--- src/rtl/decimal_key_scanner.sv ---
// decimal_key_scanner: synchronizes and debounces ten decimal key lines and
// emits one BCD digit per press over a valid/ready handshake. It then waits
// for a debounced full release before it accepts another press.
// Optional feature macro: KEY_MULTI_ERR_EN. When it is defined, a multi-key
// press in IDLE or DEBOUNCE is rejected and reported on the err port.
module decimal_key_scanner #(
    parameter int unsigned DEBOUNCE_CYCLES = 16
) (
    input  logic       clk,
    input  logic       rst_n,
    input  logic [9:0] key_in,
    output logic [3:0] bcd_out,
    output logic       bcd_valid,
    input  logic       bcd_ready,
    output logic       busy
`ifdef KEY_MULTI_ERR_EN
    ,
    output logic       err
`endif
);

    localparam int unsigned CW = $clog2(DEBOUNCE_CYCLES + 1);
    localparam logic [CW-1:0] DC = CW'(DEBOUNCE_CYCLES);

    typedef enum logic [1:0] {
        StIdle,
        StDebounce,
        StEmit,
        StWaitRelease
    } state_e;

    state_e        r_state;
    state_e        w_state_next;
    logic [9:0]    r_key_meta;
    logic [9:0]    r_key_s;
    logic [CW-1:0] r_cnt;
    logic [CW-1:0] w_cnt_next;
    logic [CW-1:0] w_cnt_inc;
    logic [3:0]    r_sel;
    logic [3:0]    w_sel_next;
    logic [3:0]    w_low_idx;
    logic          w_sel_hit;
    logic          w_multi;

    assign w_cnt_inc = r_cnt + 1'b1;
    assign w_sel_hit = |(r_key_s & (10'd1 << r_sel));

`ifdef KEY_MULTI_ERR_EN
    // More than one key line set: clearing the lowest set bit leaves something.
    assign w_multi = |(r_key_s & (r_key_s - 10'd1));
`else
    assign w_multi = 1'b0;
`endif

    // Priority encoder: index of the lowest set synchronized key.
    always_comb begin
        w_low_idx = 4'd0;
        for (int i = 9; i >= 0; i--) begin
            if (r_key_s[i]) w_low_idx = 4'(i);
        end
    end

    // Two-flop synchronizer on the raw key lines.
    always_ff @(posedge clk or negedge rst_n) begin
        if (!rst_n) begin
            r_key_meta <= '0;
            r_key_s    <= '0;
        end else begin
            r_key_meta <= key_in;
            r_key_s    <= r_key_meta;
        end
    end

    // State, debounce counter and selected-key registers.
    always_ff @(posedge clk or negedge rst_n) begin
        if (!rst_n) begin
            r_state <= StIdle;
            r_cnt   <= '0;
            r_sel   <= 4'd0;
        end else begin
            r_state <= w_state_next;
            r_cnt   <= w_cnt_next;
            r_sel   <= w_sel_next;
        end
    end

    // Next-state logic; the counter is cleared on every state change.
    always_comb begin
        w_state_next = r_state;
        w_cnt_next   = r_cnt;
        w_sel_next   = r_sel;
        unique case (r_state)
            StIdle: begin
                if (w_multi) begin
                    w_state_next = StWaitRelease;
                    w_cnt_next   = '0;
                end else if (r_key_s != 10'd0) begin
                    w_sel_next   = w_low_idx;
                    w_cnt_next   = '0;
                    w_state_next = StDebounce;
                end
            end
            StDebounce: begin
                if (w_multi) begin
                    w_state_next = StWaitRelease;
                    w_cnt_next   = '0;
                end else if (!w_sel_hit) begin
                    w_state_next = StIdle;
                    w_cnt_next   = '0;
                end else if (w_cnt_inc == DC) begin
                    w_state_next = StEmit;
                    w_cnt_next   = '0;
                end else begin
                    w_cnt_next = w_cnt_inc;
                end
            end
            StEmit: begin
                // Releasing the key here does not cancel the pending digit.
                if (bcd_ready) begin
                    w_state_next = StWaitRelease;
                    w_cnt_next   = '0;
                end
            end
            StWaitRelease: begin
                if (r_key_s != 10'd0) begin
                    w_cnt_next = '0;
                end else if (w_cnt_inc == DC) begin
                    w_state_next = StIdle;
                    w_cnt_next   = '0;
                end else begin
                    w_cnt_next = w_cnt_inc;
                end
            end
        endcase
    end

`ifdef KEY_MULTI_ERR_EN
    // One-cycle error pulse in the cycle after a multi-key rejection.
    always_ff @(posedge clk or negedge rst_n) begin
        if (!rst_n) begin
            err <= 1'b0;
        end else begin
            err <= w_multi && ((r_state == StIdle) || (r_state == StDebounce));
        end
    end
`endif

    // Outputs decoded from state; the digit reads as 0 while no digit is valid.
    always_comb begin
        bcd_valid = (r_state == StEmit);
        bcd_out   = bcd_valid ? r_sel : 4'd0;
        busy      = (r_state != StIdle);
    end

endmodule

--- config.mk ---
export PLATFORM = asap7
export DESIGN_NAME = decimal_key_scanner
export DESIGN_NICKNAME = d
export VERILOG_FILES = /design/src/rtl/decimal_key_scanner.sv
export SDC_FILE = /design/constraint.sdc
export NUM_CORES = 1
export LEC_CHECK = 0
export BUFFER_PORTS_ARGS = -buffer_cell BUFx4_ASAP7_75t_R
export CORE_ASPECT_RATIO = 1.75
export CORE_UTILIZATION = 55
export CORNER = TC
export DETAILED_ROUTE_END_ITERATION = 10
export PLACE_DENSITY = 0.77
export SYNTH_ARGS = -nofsm -noshare
export SYNTH_HDL_FRONTEND = slang
export SYNTH_SLANG_ARGS = --single-unit
--- constraint.sdc ---
# times in ps, capacitances in fF
create_clock -name clk -period 725 [get_ports clk]
set_clock_uncertainty 15 [all_clocks]
set_input_delay 72.5 -clock clk [delete_from_list [all_inputs] [get_ports clk]]
set_output_delay 72.5 -clock clk [all_outputs]
set_load 5 [all_outputs]
--- asap7_excerpts/config.mk ---
# Some lines of asap7/config.mk
# A value set with ?= is a default, which the design's own settings replace.
export DONT_USE_CELLS          = *x1p*_ASAP7* *xp*_ASAP7*
export DONT_USE_CELLS          += SDF* ICG*
export IO_PLACER_H             ?= M4
export IO_PLACER_V             ?= M5
export MIN_ROUTING_LAYER       ?= M2
export MIN_CLK_ROUTING_LAYER   ?= M4
export MAX_ROUTING_LAYER       ?= M7
--- asap7_excerpts/tech.lef ---
# Some lines of asap7/lef/asap7_tech_1x_201209.lef
LAYER M1
  TYPE ROUTING ;
  DIRECTION VERTICAL ;
  PITCH 0.036 ;
  WIDTH 0.018 ;
END M1
LAYER M2
  TYPE ROUTING ;
  DIRECTION HORIZONTAL ;
  WIDTH 0.018 ;
  PITCH 0.045 0.036 ;
END M2
LAYER M3
  TYPE ROUTING ;
  DIRECTION VERTICAL ;
  PITCH 0.036 ;
  WIDTH 0.018 ;
END M3
LAYER M4
  TYPE ROUTING ;
  DIRECTION HORIZONTAL ;
  PITCH 0.048 ;
  WIDTH 0.024 ;
END M4
LAYER M5
  TYPE ROUTING ;
  DIRECTION VERTICAL ;
  PITCH 0.048 ;
  WIDTH 0.024 ;
END M5
LAYER M6
  TYPE ROUTING ;
  DIRECTION HORIZONTAL ;
  PITCH 0.064 ;
  WIDTH 0.032 ;
END M6
LAYER M7
  TYPE ROUTING ;
  DIRECTION VERTICAL ;
  PITCH 0.064 ;
  WIDTH 0.032 ;
  TYPE ROUTING ;
  DIRECTION VERTICAL ;
END M7
# Some lines of asap7/lef/asap7sc7p5t_28_R_1x_220121a.lef
SITE asap7sc7p5t
  CLASS CORE ;
  SIZE 0.054 BY 0.270 ;
END asap7sc7p5t
--- asap7_excerpts/setRC.tcl ---
# Some lines of asap7/setRC.tcl
# Resistance in kohm and capacitance in fF, per um of wire. Final timing uses extracted values instead.
set_layer_rc -layer M2 -resistance 4.62311E-02 -capacitance 1.84542E-01
set_layer_rc -layer M3 -resistance 3.63251E-02 -capacitance 1.53955E-01
set_layer_rc -layer M4 -resistance 2.03083E-02 -capacitance 1.89434E-01
set_layer_rc -layer M5 -resistance 1.93005E-02 -capacitance 1.71593E-01
set_layer_rc -layer M6 -resistance 1.18619E-02 -capacitance 1.76146E-01
set_layer_rc -layer M7 -resistance 1.25311E-02 -capacitance 1.47030E-01
set_wire_rc -signal -resistance 3.23151E-02 -capacitance 1.73323E-01
set_wire_rc -clock -resistance 5.13971E-02 -capacitance 1.44549E-01
--- asap7_excerpts/cells.lib ---
/* Parts of the Liberty data used for synthesis and timing (excerpt, values as in the source).
   Cells: for some kinds of gate, the type with the most total area after synthesis of the first
   run. It also covers part of the worst setup path after synthesis of the first run. Delay tables
   are given for some arcs of that path, cut to the rows and columns near its slews and loads. Where
   several tables fit an arc's edges, the slowest sets its delay; tables that set no delay on this
   path are left out. All files have the units and conditions of the first. Other cells, attributes
   and tables are omitted. */
/* asap7/lib/NLDM/asap7sc7p5t_AO_RVT_TT_nldm_211120.lib.gz */
library (asap7sc7p5t_AO_RVT_TT_nldm_211120) {
  delay_model : table_lookup;
  capacitive_load_unit (1,ff);
  leakage_power_unit : "1pW";
  time_unit : "1ps";
  voltage_unit : "1V";
  nom_temperature : 25;
  nom_voltage : 0.7;
  operating_conditions (PVT_0P7V_25C) {
    process : 1;
    temperature : 25;
    voltage : 0.7;
  }
  lu_table_template (delay_template_7x7_x1) {
    variable_1 : input_net_transition;
    variable_2 : total_output_net_capacitance;
  }
  cell (AO31x2_ASAP7_75t_R) {
    area : 0.23328;
    pin (Y) {
      direction : output;
      function : "(A1 * A2 * A3) + (B)";
      timing () {
        related_pin : "A3";
        timing_sense : positive_unate;
        timing_type : combinational;
        cell_fall (delay_template_7x7_x1) {
          index_1 ("10, 20, 40");
          index_2 ("1.44, 2.88, 5.76");
          values ( \
            "21.6734, 24.7576, 30.0473", \
            "24.3187, 27.3941, 32.6787", \
            "28.8561, 31.9973, 37.3423" \
          );
        }
      }
    }
    pin (A1) {
      direction : input;
      capacitance : 1.10756;
      rise_capacitance : 1.09548;
      fall_capacitance : 1.10756;
    }
    pin (A2) {
      direction : input;
      capacitance : 1.03094;
      rise_capacitance : 1.03094;
      fall_capacitance : 1.02899;
    }
    pin (A3) {
      direction : input;
      capacitance : 1.02065;
      rise_capacitance : 1.02065;
      fall_capacitance : 1.01781;
    }
    pin (B) {
      direction : input;
      capacitance : 0.911775;
      rise_capacitance : 0.911775;
      fall_capacitance : 0.910546;
    }
  }
}
/* asap7/lib/NLDM/asap7sc7p5t_INVBUF_RVT_TT_nldm_220122.lib.gz */
library (asap7sc7p5t_INVBUF_RVT_TT_nldm_211120) {
  lu_table_template (delay_template_7x7_x1) {
    variable_1 : input_net_transition;
    variable_2 : total_output_net_capacitance;
  }
  cell (BUFx6f_ASAP7_75t_R) {
    area : 0.1458;
    pin (Y) {
      direction : output;
      function : "A";
      timing () {
        related_pin : "A";
        timing_sense : positive_unate;
        timing_type : combinational;
        cell_rise (delay_template_7x7_x1) {
          index_1 ("20, 40");
          index_2 ("5.76, 11.52, 23.04");
          values ( \
            "22.1322, 26.3731, 34.3126", \
            "27.1907, 31.4782, 39.4574" \
          );
        }
      }
    }
    pin (A) {
      direction : input;
      capacitance : 1.20287;
      rise_capacitance : 1.20169;
      fall_capacitance : 1.20287;
    }
  }
  cell (INVx1_ASAP7_75t_R) {
    area : 0.04374;
    leakage_power () {
      value : 51.1588;
    }
    pin (Y) {
      direction : output;
      function : "!A";
    }
    pin (A) {
      direction : input;
      capacitance : 0.619928;
      rise_capacitance : 0.619928;
      fall_capacitance : 0.619647;
    }
  }
}
/* asap7/lib/NLDM/asap7sc7p5t_OA_RVT_TT_nldm_211120.lib.gz */
library (asap7sc7p5t_OA_RVT_TT_nldm_211120) {
  lu_table_template (delay_template_7x7_x1) {
    variable_1 : input_net_transition;
    variable_2 : total_output_net_capacitance;
  }
  cell (OA211x2_ASAP7_75t_R) {
    area : 0.11664;
    leakage_power () {
      value : 158.446;
    }
    pin (Y) {
      direction : output;
      function : "(A1 * B * C) + (A2 * B * C)";
      timing () {
        related_pin : "B";
        timing_sense : positive_unate;
        timing_type : combinational;
        when : "(A1 * A2 * C)";
        cell_fall (delay_template_7x7_x1) {
          index_1 ("10, 20");
          index_2 ("1.44, 2.88");
          values ( \
            "36.8354, 40.8781", \
            "40.1358, 44.159" \
          );
        }
      }
    }
    pin (A1) {
      direction : input;
      capacitance : 0.488092;
      rise_capacitance : 0.483123;
      fall_capacitance : 0.488092;
    }
    pin (A2) {
      direction : input;
      capacitance : 0.516908;
      rise_capacitance : 0.516651;
      fall_capacitance : 0.516908;
    }
    pin (B) {
      direction : input;
      capacitance : 0.393812;
      rise_capacitance : 0.393812;
      fall_capacitance : 0.387549;
    }
    pin (C) {
      direction : input;
      capacitance : 0.404454;
      rise_capacitance : 0.404454;
      fall_capacitance : 0.395856;
    }
  }
  cell (OA21x2_ASAP7_75t_R) {
    area : 0.10206;
    pin (Y) {
      direction : output;
      function : "(A1 * B) + (A2 * B)";
      timing () {
        related_pin : "A2";
        timing_sense : positive_unate;
        timing_type : combinational;
        cell_fall (delay_template_7x7_x1) {
          index_1 ("10, 20");
          index_2 ("1.44, 2.88");
          values ( \
            "25.1128, 28.5773", \
            "28.2634, 31.7266" \
          );
        }
      }
    }
    pin (A1) {
      direction : input;
      capacitance : 0.554684;
      rise_capacitance : 0.547145;
      fall_capacitance : 0.554684;
    }
    pin (A2) {
      direction : input;
      capacitance : 0.584891;
      rise_capacitance : 0.583924;
      fall_capacitance : 0.584891;
    }
    pin (B) {
      direction : input;
      capacitance : 0.572654;
      rise_capacitance : 0.572654;
      fall_capacitance : 0.565111;
    }
  }
}
/* asap7/lib/NLDM/asap7sc7p5t_SEQ_RVT_TT_nldm_220123.lib */
library (asap7sc7p5t_SEQ_RVT_TT_nldm_220123) {
  lu_table_template (delay_template_7x7) {
    variable_1 : input_net_transition;
    variable_2 : total_output_net_capacitance;
  }
  cell (DFFASRHQNx1_ASAP7_75t_R) {
    area : 0.37908;
    leakage_power () {
      value : 288.555;
    }
    pin (QN) {
      direction : output;
      function : "IQN";
      timing () {
        related_pin : "CLK";
        timing_sense : non_unate;
        timing_type : rising_edge;
        cell_rise (delay_template_7x7) {
          index_1 ("5, 10");
          index_2 ("0.72, 1.44, 2.88");
          values ( \
            "51.286, 56.4726, 65.0016", \
            "53.0107, 58.1956, 66.7304" \
          );
        }
      }
    }
    pin (CLK) {
      direction : input;
      capacitance : 0.462899;
      rise_capacitance : 0.462899;
      fall_capacitance : 0.461096;
    }
    pin (D) {
      direction : input;
      capacitance : 0.561679;
      rise_capacitance : 0.561679;
      fall_capacitance : 0.558755;
    }
    pin (RESETN) {
      direction : input;
      capacitance : 0.73979;
      rise_capacitance : 0.73979;
      fall_capacitance : 0.737324;
    }
    pin (SETN) {
      direction : input;
      capacitance : 1.07945;
      rise_capacitance : 1.07724;
      fall_capacitance : 1.07945;
    }
    ff (IQN,IQNN) {
      clear : "!SETN";
      clocked_on : "CLK";
      next_state : "!D";
      preset : "!RESETN";
    }
  }
}
/* asap7/lib/NLDM/asap7sc7p5t_SIMPLE_RVT_TT_nldm_211120.lib.gz */
library (asap7sc7p5t_SIMPLE_RVT_TT_nldm_211120) {
  lu_table_template (delay_template_7x7_x1) {
    variable_1 : input_net_transition;
    variable_2 : total_output_net_capacitance;
  }
  cell (NAND2x1_ASAP7_75t_R) {
    area : 0.08748;
    pin (Y) {
      direction : output;
      function : "(!A) + (!B)";
      timing () {
        related_pin : "A";
        timing_sense : negative_unate;
        timing_type : combinational;
        cell_fall (delay_template_7x7_x1) {
          index_1 ("5, 10, 20");
          index_2 ("0.72, 1.44, 2.88");
          values ( \
            "7.47976, 9.5856, 13.7298", \
            "8.81233, 10.9406, 15.108", \
            "10.6367, 13.1409, 17.5877" \
          );
        }
      }
    }
    pin (A) {
      direction : input;
      capacitance : 0.990183;
      rise_capacitance : 0.990183;
      fall_capacitance : 0.953971;
    }
    pin (B) {
      direction : input;
      capacitance : 0.990331;
      rise_capacitance : 0.988843;
      fall_capacitance : 0.990331;
    }
  }
  cell (OR3x1_ASAP7_75t_R) {
    area : 0.08748;
    pin (Y) {
      direction : output;
      function : "(A) + (B) + (C)";
      timing () {
        related_pin : "B";
        timing_sense : positive_unate;
        timing_type : combinational;
        cell_fall (delay_template_7x7_x1) {
          index_1 ("10, 20");
          index_2 ("0.72, 1.44, 2.88");
          values ( \
            "28.5706, 32.1562, 38.094", \
            "30.9661, 34.5532, 40.4876" \
          );
        }
      }
    }
    pin (A) {
      direction : input;
      capacitance : 0.591509;
      rise_capacitance : 0.591509;
      fall_capacitance : 0.589412;
    }
    pin (B) {
      direction : input;
      capacitance : 0.553062;
      rise_capacitance : 0.541743;
      fall_capacitance : 0.553062;
    }
    pin (C) {
      direction : input;
      capacitance : 0.553348;
      rise_capacitance : 0.540973;
      fall_capacitance : 0.553348;
    }
  }
}
# [Cells and area after synthesis of the first run, for the excerpt's cell types]
[synth_cells_by_type] cell="DFFASRHQNx1" count=31 total_area_um2=11.751
[synth_cells_by_type] cell="INVx1" count=35 total_area_um2=1.531
[synth_cells_by_type] cell="OA211x2" count=10 total_area_um2=1.166
[synth_cells_by_type] cell="NAND2x1" count=7 total_area_um2=0.612
[synth_cells_by_type] cell="OR3x1" count=7 total_area_um2=0.612
[synth_cells_by_type] cell="AO31x2" count=2 total_area_um2=0.467
[synth_cells_by_type] cell="OA21x2" count=2 total_area_um2=0.204
[synth_cells_by_type] cell="BUFx6f" count=1 total_area_um2=0.146
[synth_cells_by_type] cell="types not in the excerpt (12)" count=42 total_area_um2=4.039
[synth_cells_by_type] cell="total" count=137 total_area_um2=20.529

# [Cell delays on the worst setup path before layout of the first run]
# OpenSTA, ideal clock, no wires.
[synth_launch] path_kind="register to register" launch_clock_arrival_ps=0.0
[synth_path_arcs] cell="DFFASRHQNx1" pins="CLK -> QN" edge_in_out="rise -> rise" input_slew_ps=0.0 load_fF=2.19 cell_delay_ps=59.2
[synth_path_arcs] cell="BUFx6f" pins="A -> Y" edge_in_out="rise -> rise" input_slew_ps=33.1 load_fF=7.09 cell_delay_ps=26.4
[synth_path_arcs] cell="NAND2x1" pins="A -> Y" edge_in_out="rise -> fall" input_slew_ps=15.3 load_fF=0.39 cell_delay_ps=8.7
[synth_path_arcs] cell="OA211x2" pins="B -> Y" edge_in_out="fall -> fall" input_slew_ps=12.3 load_fF=0.55 cell_delay_ps=35.1
[synth_path_arcs] cell="OR3x1" pins="B -> Y" edge_in_out="fall -> fall" input_slew_ps=12.5 load_fF=2.04 cell_delay_ps=35.2
[synth_path_arcs] cell="AO31x2" pins="A3 -> Y" edge_in_out="fall -> fall" input_slew_ps=20.9 load_fF=3.78 cell_delay_ps=29.3
[synth_path_arcs] cell="OA211x2" pins="C -> Y" edge_in_out="fall -> fall" input_slew_ps=17.3 load_fF=0.58 cell_delay_ps=38.7
[synth_path_arcs] cell="OA21x2" pins="A2 -> Y" edge_in_out="fall -> fall" input_slew_ps=12.7 load_fF=0.56 cell_delay_ps=23.8
[synth_path_end] arrival_time_ps=256.5 required_ps=701.5 path_slack_ps=445.0

==> run_results.csv, run 1 <==
group,metric,value,unit
power_and_ir_drop,power.share.clock,0.229,
cts,cts-htree-levels,2,
synthesis,synth-seq-area-share,0.5724,
timing,hold_viol,0,
synthesis,synth.largest_area_cell,"DFFASRHQNx1",
grt,grt_pass1_vias,1345,
floorplan,io-pin-count,19,
cts,cts_buffers,5,
synthesis,synth_seq_cells,31,
critical_path,crit_type,"reg2out",
place,dp_hpwl,269.8,um
final_layout,area_delta_synth_final,26.42,%
critical_path,cp_slowest_cell,"DFFASRHQNx1",
critical_path,critPathMaxFanout,8,
floorplan,die_area,66.72,um2
cts,worstSkewPairLatency,50,ps
route,totalWireLength,328,um
power_and_ir_drop,p_per_area,5698,mW/mm2
synthesis,synth_area_leaders,"DFFASRHQNx1 (57%), INVx1 (7.5%), OA211x2 (5.7%), AO21x1 (3.8%), AND2x2 (3.0%)",
flow_run,maxCapViolCount,0,
power_and_ir_drop,finalPower,0.0001479,W
timing,tns,0,ps
critical_path,crit_arrival,236,ps
run_status,outcome,"completed",
grt,grt_max_degree,32,
timing,timing.final.crit_period,323.1,ps
power_and_ir_drop,pwr-share-comb,0.379,
power_and_ir_drop,p_seq_frac,0.392,
grt,grt_pass1_wl,568,um
final_layout,layout-drive-gt1-share,0.2565,
floorplan,die_h,10.08,um
floorplan,initial_utilization,0.5712,
final_layout,postLayoutCellArea,25.95,um2
cts,ctsResizeCount,0,
grt,gr-total-overflow,0,
critical_path,reg2reg_from,"r_sel[0]",
route,num_vias,1305,
timing,relSlewSlack,0.7105,
synthesis,yosys_warnings,1,
power_and_ir_drop,leakagePower,16.31,nW
route,drtIter0Drc,27,
cts,cts_setup_buffers,0,
place,gp_congestion,0.5268,
cts,cts_tree,"done",
power_and_ir_drop,p_int,0.00009330,W
cts,clkSinkCount,31,
critical_path,r2r-end,"r_cnt[4]",
synthesis,yosys.area_share.xor_xnor,0,
timing,slew_violations,0,
place,portBuffers,18,
timing,fin_crit_sh,0.4457,
critical_path,crit_chain,"AND2x2 -> INVx1 -> BUFx4",
floorplan,dieWidth,6.618,um
synthesis,synthSimpleGateAreaFrac,0.1484,
synthesis,synth.distinct_cells,20,
synthesis,syn_area_per_cell,0.1498,um2
timing,setup_viol,0,
synthesis,synth_top_area_frac,0.5724,
critical_path,crit_path_end_kind,"output pin",
route,drc,0,
cts,cts_buffer_depth,2,
route,ant_nets,0,
critical_path,regToRegSetupSlack,423,ps
floorplan,core,35.94,um2
synthesis,netlist_area,20.53,um2
final_layout,fillCellCount,177,
cts,clk_pin_slew,30,ps
route,wl_per_cell,1.317,um
final_layout,layout.nets,203,
synthesis,synth-compound-area-share,0.1918,
cts,ctsHoldBuffers,0,
floorplan,rows,29,
hold_path,hold_path.class,"in2async",
power_and_ir_drop,switching_power,0.00005457,W
synthesis,syn_inst,137,
final_layout,antenna_cells,0,
timing,worst_pin_slew,92.62,ps
timing,timing.fmax,3095,MHz
synthesis,synth_comb_area_leader,"compound AO/OA/AOI/OAI gates",
timing,rsz0062_at_grt,"no",
cts,clock-root-buffer,"BUFx2",
critical_path,max_stage_delay,89,ps
critical_path,required,638,ps
power_and_ir_drop,vdd_drop_max,0.002031,V
critical_path,start_kind,"register",
power_and_ir_drop,switching_share,0.3690,
grt,grt_usage,0.06945,
synthesis,synth_fa_ha_area_frac,0,
critical_path,worst_r2r_path_depth,6,
route,via_per_inst,5.241,
place,place_area,25.15,um2
route,drt_first_pass_iters,2,
==> routing by layer <==
metal / up-vias / routed length (um) / GRT usage / share of wire
M1: 520 / - / - / -
M2: 711 / 89 / 0.1073 / 0.27
M3: 58 / 205 / 0.1702 / 0.63
M4: 16 / 20 / 0.02189 / 0.061
M5: 0 / 12 / 0.03272 / 0.037
M6: 0 / 0 / 0 / 0
M7: - / 0 / 0 / 0
==> kinds of logic (layout without fill, tap and decap cells) <==
family,Yosys count,after routing
other cells,1,31
buf+inv,37,61
simple gates,34,34
compound gates,34,34
flops,31,31
==> layout by cell type, fill, tap and decap left out, drive strengths merged <==
master	n
AND2	7
AOI21	5
AND4	5
OR3	7
NOR2	3
AO32	1
OA211	10
DFFASRHQN	31
NAND2	7
AO31	2
AO22	2
OA21	2
AO21	11
TIEHI	31
BUF	25
OAI22	1
INV	36
AND3	5
==> per-stage QoR <==
| stage | utilization | hold slack (ps) | worst slack [ps] | cells |
|---|---|---|---|---|
| after detailed placement | 0.6998 | 32.15 | 426.6 | 241 |
| after global routing | 0.7221 | 6.590 | 392.8 | 249 |
| after floorplan | - | 31.63 | 445.0 | 167 |
| after CTS | 0.7221 | 10.00 | 401.7 | 249 |
| after global placement | 0.6998 | 31.85 | 431.6 | 241 |
| final | 0.7221 | 11.52 | 401.9 | 249 |
==> Yosys cell counts <==
cell type	number
AND2x2	7
AND3x1	5
AND4x1	5
AO21x1	9
AO21x2	2
AO22x1	2
AO31x2	2
AO32x1	1
AOI21x1	5
BUFx2	1
BUFx6f	1
DFFASRHQNx1	31
INVx1	35
NAND2x1	7
NOR2x1	3
OA211x2	10
OA21x2	2
OAI22x1	1
OR3x1	7
TIEHIx1	1
==> worst max path at each step <==
stage	startpoint	to	slack, ps	cells past startpoint
global placement	r_sel[0]	r_cnt[4]	432	6
detailed placement	r_sel[0]	r_cnt[4]	427	6
CTS	r_state[1]	bcd_valid	402	4
finish	r_state[0]	busy	402	3
floorplan	r_sel[0]	r_cnt[4]	445	7
global route	r_state[1]	bcd_valid	393	4
==> power by group through the flow <==
stage | clock network [W] | registers (W) | logic [W]
2_1_floorplan | 0 | 0.0000547 | 0.0000530
3_3_place_gp | 0 | 0.0000588 | 0.0000547
3_5_place_dp | 0 | 0.0000592 | 0.0000559
4_1_cts | 0.0000344 | 0.0000579 | 0.0000560
5_1_grt | 0.0000360 | 0.0000585 | 0.0000588
6_report | 0.0000339 | 0.0000579 | 0.0000560
==> state kept, by name, summed over array words and instances (netlist names) <==
signal and cells:
r_state 2, r_sel 4, r_key_s 10, r_key_meta 10, r_cnt 5
==> worst max-delay path: cells and delay by family (launching register included) <==
family                 cells  cell delay, ps
DFF                        1              89
buffers and inverters      2              57
and+or+nand+nor            1              37
==> layout make-up <==
class | count | area, um2 | share of cell area
clock buffers | 7 | 0.7144 | 0.02753
clock inverters | 1 | 0.08748 | 0.003371
inverters | 35 | 1.531 | 0.05899
multi-input cells | 68 | 6.984 | 0.2691
flip-flops and latches | 31 | 11.75 | 0.4528
well taps | 58 | 1.691 | 0.06517
tie cells | 31 | 1.356 | 0.05225
repair buffers | 18 | 1.837 | 0.07079
(Power assumes the default switching activity.)
==> inputs of run 2 (changes only) <==
--- a/config.mk
+++ b/config.mk
@@ -5,6 +5,7 @@
 export SDC_FILE = /design/constraint.sdc
 export NUM_CORES = 1
 export LEC_CHECK = 0
+export ABC_AREA = 1
 export BUFFER_PORTS_ARGS = -buffer_cell BUFx4_ASAP7_75t_R
 export CORE_ASPECT_RATIO = 1.75
 export CORE_UTILIZATION = 55
==> constraint.sdc (replaced) <==
# times in ps, capacitances in fF
create_clock -name clk -period 310 [get_ports clk]
set_clock_uncertainty 15 [all_clocks]
set_input_delay 31 -clock clk [delete_from_list [all_inputs] [get_ports clk]]
set_output_delay 31 -clock clk [all_outputs]
set_load 5 [all_outputs]
==> run 2 against run 1 <==
Net effect: core utilization increased by 2.2 points; clock power increased by 140%; sequential share of layout area decreased by 6.5 points; cell area increased by 17%; non-clock buffer count increased by 26; setup slack got worse by 380 ps; cell count increased by 17%; critical path type is now reg2reg; critical endpoint is now r_state[1]; routed wire length increased by 1.8%; combinational power increased to 3.4 times the previous value; worst hold slack got worse by 8.2 ps; die area increased by 9.3%.
==> run_results.csv, run 2 <==
group,metric,value,unit
hold_path,hold_depth,3,
route,drt_first_pass_iters,2,
route,drc,0,
route,via_per_inst,4.750,
floorplan,core,40.68,um2
final_layout,final_cell_mix,"DFFASRHQNx1 (31), TIEHIx1 (31), INVx1 (29), BUFx2 (27), BUFx4 (18)",
cts,cts_tree,"done",
timing,timing.final.crit_period,288.4,ps
timing,rsz0062_at_grt,"no",
synthesis,syn_inst,152,
grt,grt_pass1_vias,1473,
timing,worst_pin_slew,128.4,ps
critical_path,crit_arrival,308,ps
synthesis,synth_commonest_cells,"DFFASRHQNx1 (31), INVx1 (29), NAND2x1 (12), NOR2x1 (12), AOI21x1 (9)",
grt,grt_usage,0.06168,
route,drtIter0Drc,24,
synthesis,synth_top_area_frac,0.5085,
critical_path,worst_r2r_path_depth,9,
floorplan,die_area,72.94,um2
cts,cts-htree-levels,2,
timing,tns,0,ps
route,totalWireLength,334,um
synthesis,synth_fa_ha_area_frac,0,
place,portBuffers,18,
place,gp_congestion,0.5197,
power_and_ir_drop,leakagePower,19.58,nW
floorplan,die_h,10.57,um
timing,hold_viol,0,
floorplan,initial_utilization,0.5681,
route,wl_per_cell,1.144,um
critical_path,start_kind,"register",
final_layout,antenna_cells,0,
final_layout,largestRegisters,"r_key_meta (10), r_key_s (10), r_cnt (5)",
synthesis,synth_comb_area_leader,"simple AND/OR/NAND/NOR gates",
critical_path,critPathMaxFanout,4,
synthesis,yosysMostFrequentCell,"DFFASRHQNx1",
place,dp_hpwl,271.7,um
floorplan,io-pin-count,19,
synthesis,synthFlopType,"DFFASRHQNx1",
critical_path,required,330,ps
cts,cts_buffers,5,
synthesis,yosys_warnings,1,
floorplan,rows,31,
route,num_vias,1387,
grt,grt_pass1_wl,577,um
route,ant_nets,0,
hold_path,hold_path.class,"in2reg",
critical_path,crit_type,"reg2reg",
synthesis,synth_area_leaders,"DFFASRHQNx1 (51%), INVx1 (5.5%), AOI21x1 (4.5%), NAND2x1 (4.5%), NOR2x1 (4.5%)",
synthesis,synthSimpleGateAreaFrac,0.2568,
synthesis,synth_seq_cells,31,
cts,clkSinkCount,31,
final_layout,area_delta_synth_final,30.98,%
cts,clk_pin_slew,30,ps
cts,clock-root-buffer,"BUFx2",
synthesis,synth.distinct_cells,28,
synthesis,synth-seq-area-share,0.5085,
floorplan,dieWidth,6.899,um
synthesis,async_flop_share,1.000,
synthesis,synth-compound-area-share,0.1268,
timing,whs,3.344,ps
place,place_area,27.85,um2
timing,timing.fmax,3467,MHz
final_layout,layout-drive-gt1-share,0.3174,
critical_path,crit_path_end_kind,"register",
timing,fin_crit_sh,0.9304,
run_status,outcome,"completed",
timing,relSlewSlack,0.5988,
final_layout,postLayoutCellArea,30.27,um2
timing,slew_violations,0,
synthesis,synth.largest_area_cell,"DFFASRHQNx1",
timing,setup_viol,0,
synthesis,yosys.area_share.xor_xnor,0.01451,
power_and_ir_drop,vdd_drop_max,0.004840,V
final_layout,layout.nets,242,
synthesis,netlist_area,23.11,um2
cts,ctsResizeCount,0,
flow_run,maxCapViolCount,0,
power_and_ir_drop,p_per_area,13260,mW/mm2
cts,cts_buffer_depth,2,
grt,grt_max_degree,32,
synthesis,syn_area_per_cell,0.1520,um2
grt,gr-total-overflow,0,
cts,worstSkewPairLatency,50,ps
power_and_ir_drop,finalPower,0.0004012,W
[run 2: cell count changes after synthesis, moves of 5 or more]
cell / delta
NOR2x1: +9
OA211x2: -9
OAI21x1: +8
INVx1: -6
AND4x1: -5
NAND2x1: +5
[run 2: cell type report]
| type | instances | area, um2 |
|---|---|---|
| sequential | 31 | 11.75 |
| fill | 217 | 10.41 |
| multi-input combinational | 83 | 9.200 |
| timing repair buffer | 44 | 3.791 |
| tap | 62 | 1.808 |
| inverter | 33 | 1.545 |
| tie | 31 | 1.356 |
| clock buffer | 7 | 0.7436 |
| clock inverter | 1 | 0.07290 |
[run 2: final timing paths]
kind | from | end | slack, ps
max in group asynchronous | rst_n | r_key_s[0] | 228
min in group asynchronous | rst_n | r_cnt[4] | 20
worst max-delay path | r_key_s[7] | r_state[1] | 22
worst min register to register | r_key_meta[9] | r_key_s[9] | 27
worst max register to register | r_key_s[7] | r_state[1] | 22
worst min-delay path | key_in[3] | r_key_meta[3] | 3
[run 2: cell families (layout without fill, tap and decap cells)]
family / count (synthesis) / in the layout
AO/OA/AOI/OAI: 26 / 26
XOR/XNOR: 2 / 2
buffers and inverters: 37 / 85
flip-flops: 31 / 31
other: 1 / 31
AND/OR/NAND/NOR: 55 / 55
[run 2: routing by layer]
layer  share of wire  GRT usage  wire length, um  vias up
M1                 -          -                -      584
M2              0.27    0.09072               90      740
M3              0.64     0.1584              214       52
M4             0.054    0.01680               18       11
M5             0.033    0.02790               11        0
M6                 0          0                0        0
M7                 0          0                0        -
[run 2: what timing repair did]
item / CTS / global route
hold buffers: 22 / 0
setup buffers: 0 / 0
endpoints found under the hold margin: 41 / 0
[run 2: worst max-delay path, cell delays in order, from the launching register on]
cell and delay, ps:
DFFASRHQNx1 84, NAND2x2 28, NOR2x2 21, NAND3x2 23
INVx2 13, AOI21x1 26, NAND2x2 16, AOI21x1 20
INVx1 13, AOI21x1 13
[run 2: where the power goes]
group / switching [W] / total [W] / internal, W
clock: 0.0000392 / 0.0000811 / 0.0000419
sequential: 0.0000160 / 0.000129 / 0.000113
combinational: 0.000118 / 0.000191 / 0.0000739
total: 0.000173 / 0.000401 / 0.000228
[run 2: through the flow]
step / setup WS, ps / util / instances
global placement: 27.97 / 0.6846 / 262
global route: 9.441 / 0.7441 / 292
detailed placement: 17.83 / 0.6846 / 262
CTS: 21.77 / 0.7441 / 292
floorplan: 34.10 / - / 182
finish: 21.57 / 0.7441 / 292
==> inputs of run 3 (changes only) <==
--- a/config.mk
+++ b/config.mk
@@ -7,7 +7,6 @@
 export LEC_CHECK = 0
 export ABC_AREA = 1
 export BUFFER_PORTS_ARGS = -buffer_cell BUFx4_ASAP7_75t_R
-export CORE_ASPECT_RATIO = 1.75
 export CORE_UTILIZATION = 55
 export CORNER = TC
 export DETAILED_ROUTE_END_ITERATION = 10
==> run 3 against run 2 <==
Net effect: sequential share of layout area shrank 0.15 points; register-to-register slack lost 3 ps; sequential power is essentially flat; maximum frequency shrank 1.9%; clock power shrank 6.2%.
==> run_results.csv, run 3 (synthesis results as in run 2) <==
group,metric,value,unit
timing,setup_viol,0,
power_and_ir_drop,p_int,0.0002208,W
critical_path,regToRegSetupSlack,19,ps
critical_path,crit_path_end_kind,"output pin",
floorplan,die_h,8.482,um
cts,cts_buffers,5,
cts,cts_buffer_depth,2,
final_layout,fin_util,0.7614,
timing,hold_viol,0,
route,num_vias,1467,
floorplan,dieWidth,8.482,um
cts,cts_tree,"done",
floorplan,io-pin-count,19,
timing,slew_violations,0,
cts,cts-htree-levels,2,
hold_path,hold_path.class,"in2reg",
power_and_ir_drop,power.share.clock,0.191,
route,drt_first_pass_iters,2,
timing,whs,3.788,ps
final_layout,antenna_cells,0,
final_layout,largestRegisters,"r_key_meta (10), r_key_s (10), r_cnt (5)",
grt,grt_pass1_wl,607,um
power_and_ir_drop,pwr-share-comb,0.485,
route,routed-wl-m3,212,um
final_layout,layout.cells.non_filler,285,
final_layout,final_cell_mix,"BUFx2 (36), DFFASRHQNx1 (31), TIEHIx1 (31), INVx1 (29), BUFx4 (18)",
critical_path,start_kind,"register",
critical_path,required,264,ps
power_and_ir_drop,switching_power,0.0001772,W
floorplan,rows,23,
grt,grt_max_degree,32,
place,dp.cells,246,
critical_path,crit_arrival,248,ps
flow_run,maxCapViolCount,0,
cts,clock-root-buffer,"BUFx2",
floorplan,initial_utilization,0.5791,
timing,relSlewSlack,0.5911,
grt,gr-total-overflow,0,
place,portBuffers,18,
critical_path,crit_type,"reg2out",
grt,grt_usage,0.06827,
route,ant_nets,0,
power_and_ir_drop,finalPower,0.0003980,W
timing,fin_crit_sh,0.9482,
critical_path,critPathMaxFanout,11,
power_and_ir_drop,p_seq_frac,0.324,
grt,grt_pass1_vias,1454,
timing,tns,0,ps
floorplan,core,39.91,um2
power_and_ir_drop,vdd_drop_max,0.005095,V
final_layout,mostFrequentLayoutCell,"BUFx2",
cts,clk_pin_slew,32,ps
cts,clkSinkCount,31,
power_and_ir_drop,p_per_area,13100,mW/mm2
floorplan,die_area,71.94,um2
place,gp_congestion,0.4993,
route,drc,0,
final_layout,layout-drive-gt1-share,0.3431,
route,totalWireLength,362,um
route,drtIter0Drc,27,
cts,worstSkewPairLatency,51,ps
route,via_per_inst,5.147,
final_layout,layout.nets,251,
route,dr_wl_m4,26,um
timing,timing.fmax,3402,MHz
power_and_ir_drop,leakagePower,20.10,nW
timing,rsz0062_at_grt,"no",
power_and_ir_drop,switching_share,0.4452,
route,wl_per_cell,1.270,um
place,dp_hpwl,259.6,um
timing,worst_pin_slew,130.8,ps
run_status,outcome,"completed",
final_layout,area_delta_synth_final,31.48,%
timing,timing.final.crit_period,293.9,ps
route,wl_m2,117,um
-- run 3: changes by cell type in the layout (fill, tap and decap cells not counted) --
cell,previous run,this run
BUFx2,27,36
BUFx8,1,0
INVx3,1,0
INVx4,0,2
-- run 3: critical path: stages, from the launching register on --
cell	delay, ps
DFFASRHQNx1	98
AND2x2	44
INVx1	20
BUFx4	34
-- run 3: layer usage --
metal,share of wire,vias to the layer above,track usage
M1,-,603,-
M2,0.32,801,0.1211
M3,0.59,53,0.1634
M4,0.072,10,0.02918
M5,0.017,0,0.01563
M6,0,0,0
M7,0,-,0
-- run 3: final timing paths --
check                                    from             to  depth (start not counted)
worst min register to register  r_key_meta[0]     r_key_s[0]                          1
worst min-delay path                key_in[8]  r_key_meta[8]                          3
min in group asynchronous               rst_n  r_key_meta[0]                          3
worst max register to register     r_key_s[7]     r_state[1]                          9
max in group asynchronous               rst_n  r_key_meta[9]                          3
worst max-delay path               r_state[0]           busy                          3
-- run 3: final cells by class --
cell class                      count  area, um2
Timing Repair Buffer               53      4.447
Sequential cell                    31      11.75
Fill cell                         186      9.521
Tap cell                           46      1.341
Clock buffer                        6     0.5686
Clock inverter                      2     0.1750
Multi-Input combinational cell     83      9.200
Inverter                           33      1.545
Tie cell                           31      1.356
-- run 3: power groups by stage --
stage / registers, W / logic [W] / clock network [W]
after floorplan: 0.000128 / 0.000167 / 0
after global placement: 0.000131 / 0.000183 / 0
after detailed placement: 0.000132 / 0.000187 / 0
after CTS: 0.000129 / 0.000192 / 0.0000767
after global routing: 0.000130 / 0.000202 / 0.0000807
final: 0.000129 / 0.000193 / 0.0000761
-- run 3: metrics by stage --
step | area (um2) | setup slack, ps
3_3_place_gp | 27.38 | 31.17
4_1_cts | 29.73 | 14.89
6_report | 30.38 | 16.06
2_1_floorplan | 24.42 | 34.10
3_5_place_dp | 27.38 | 19.98
5_1_grt | 30.38 | 6.376
-- run 3: repair_timing --
| item | CTS | global route |
|---|---|---|
| setup buffers | 0 | 0 |
| hold buffers | 22 | 9 |
| resized for setup | 0 | 0 |
| hold endpoints to repair | 41 | 9 |
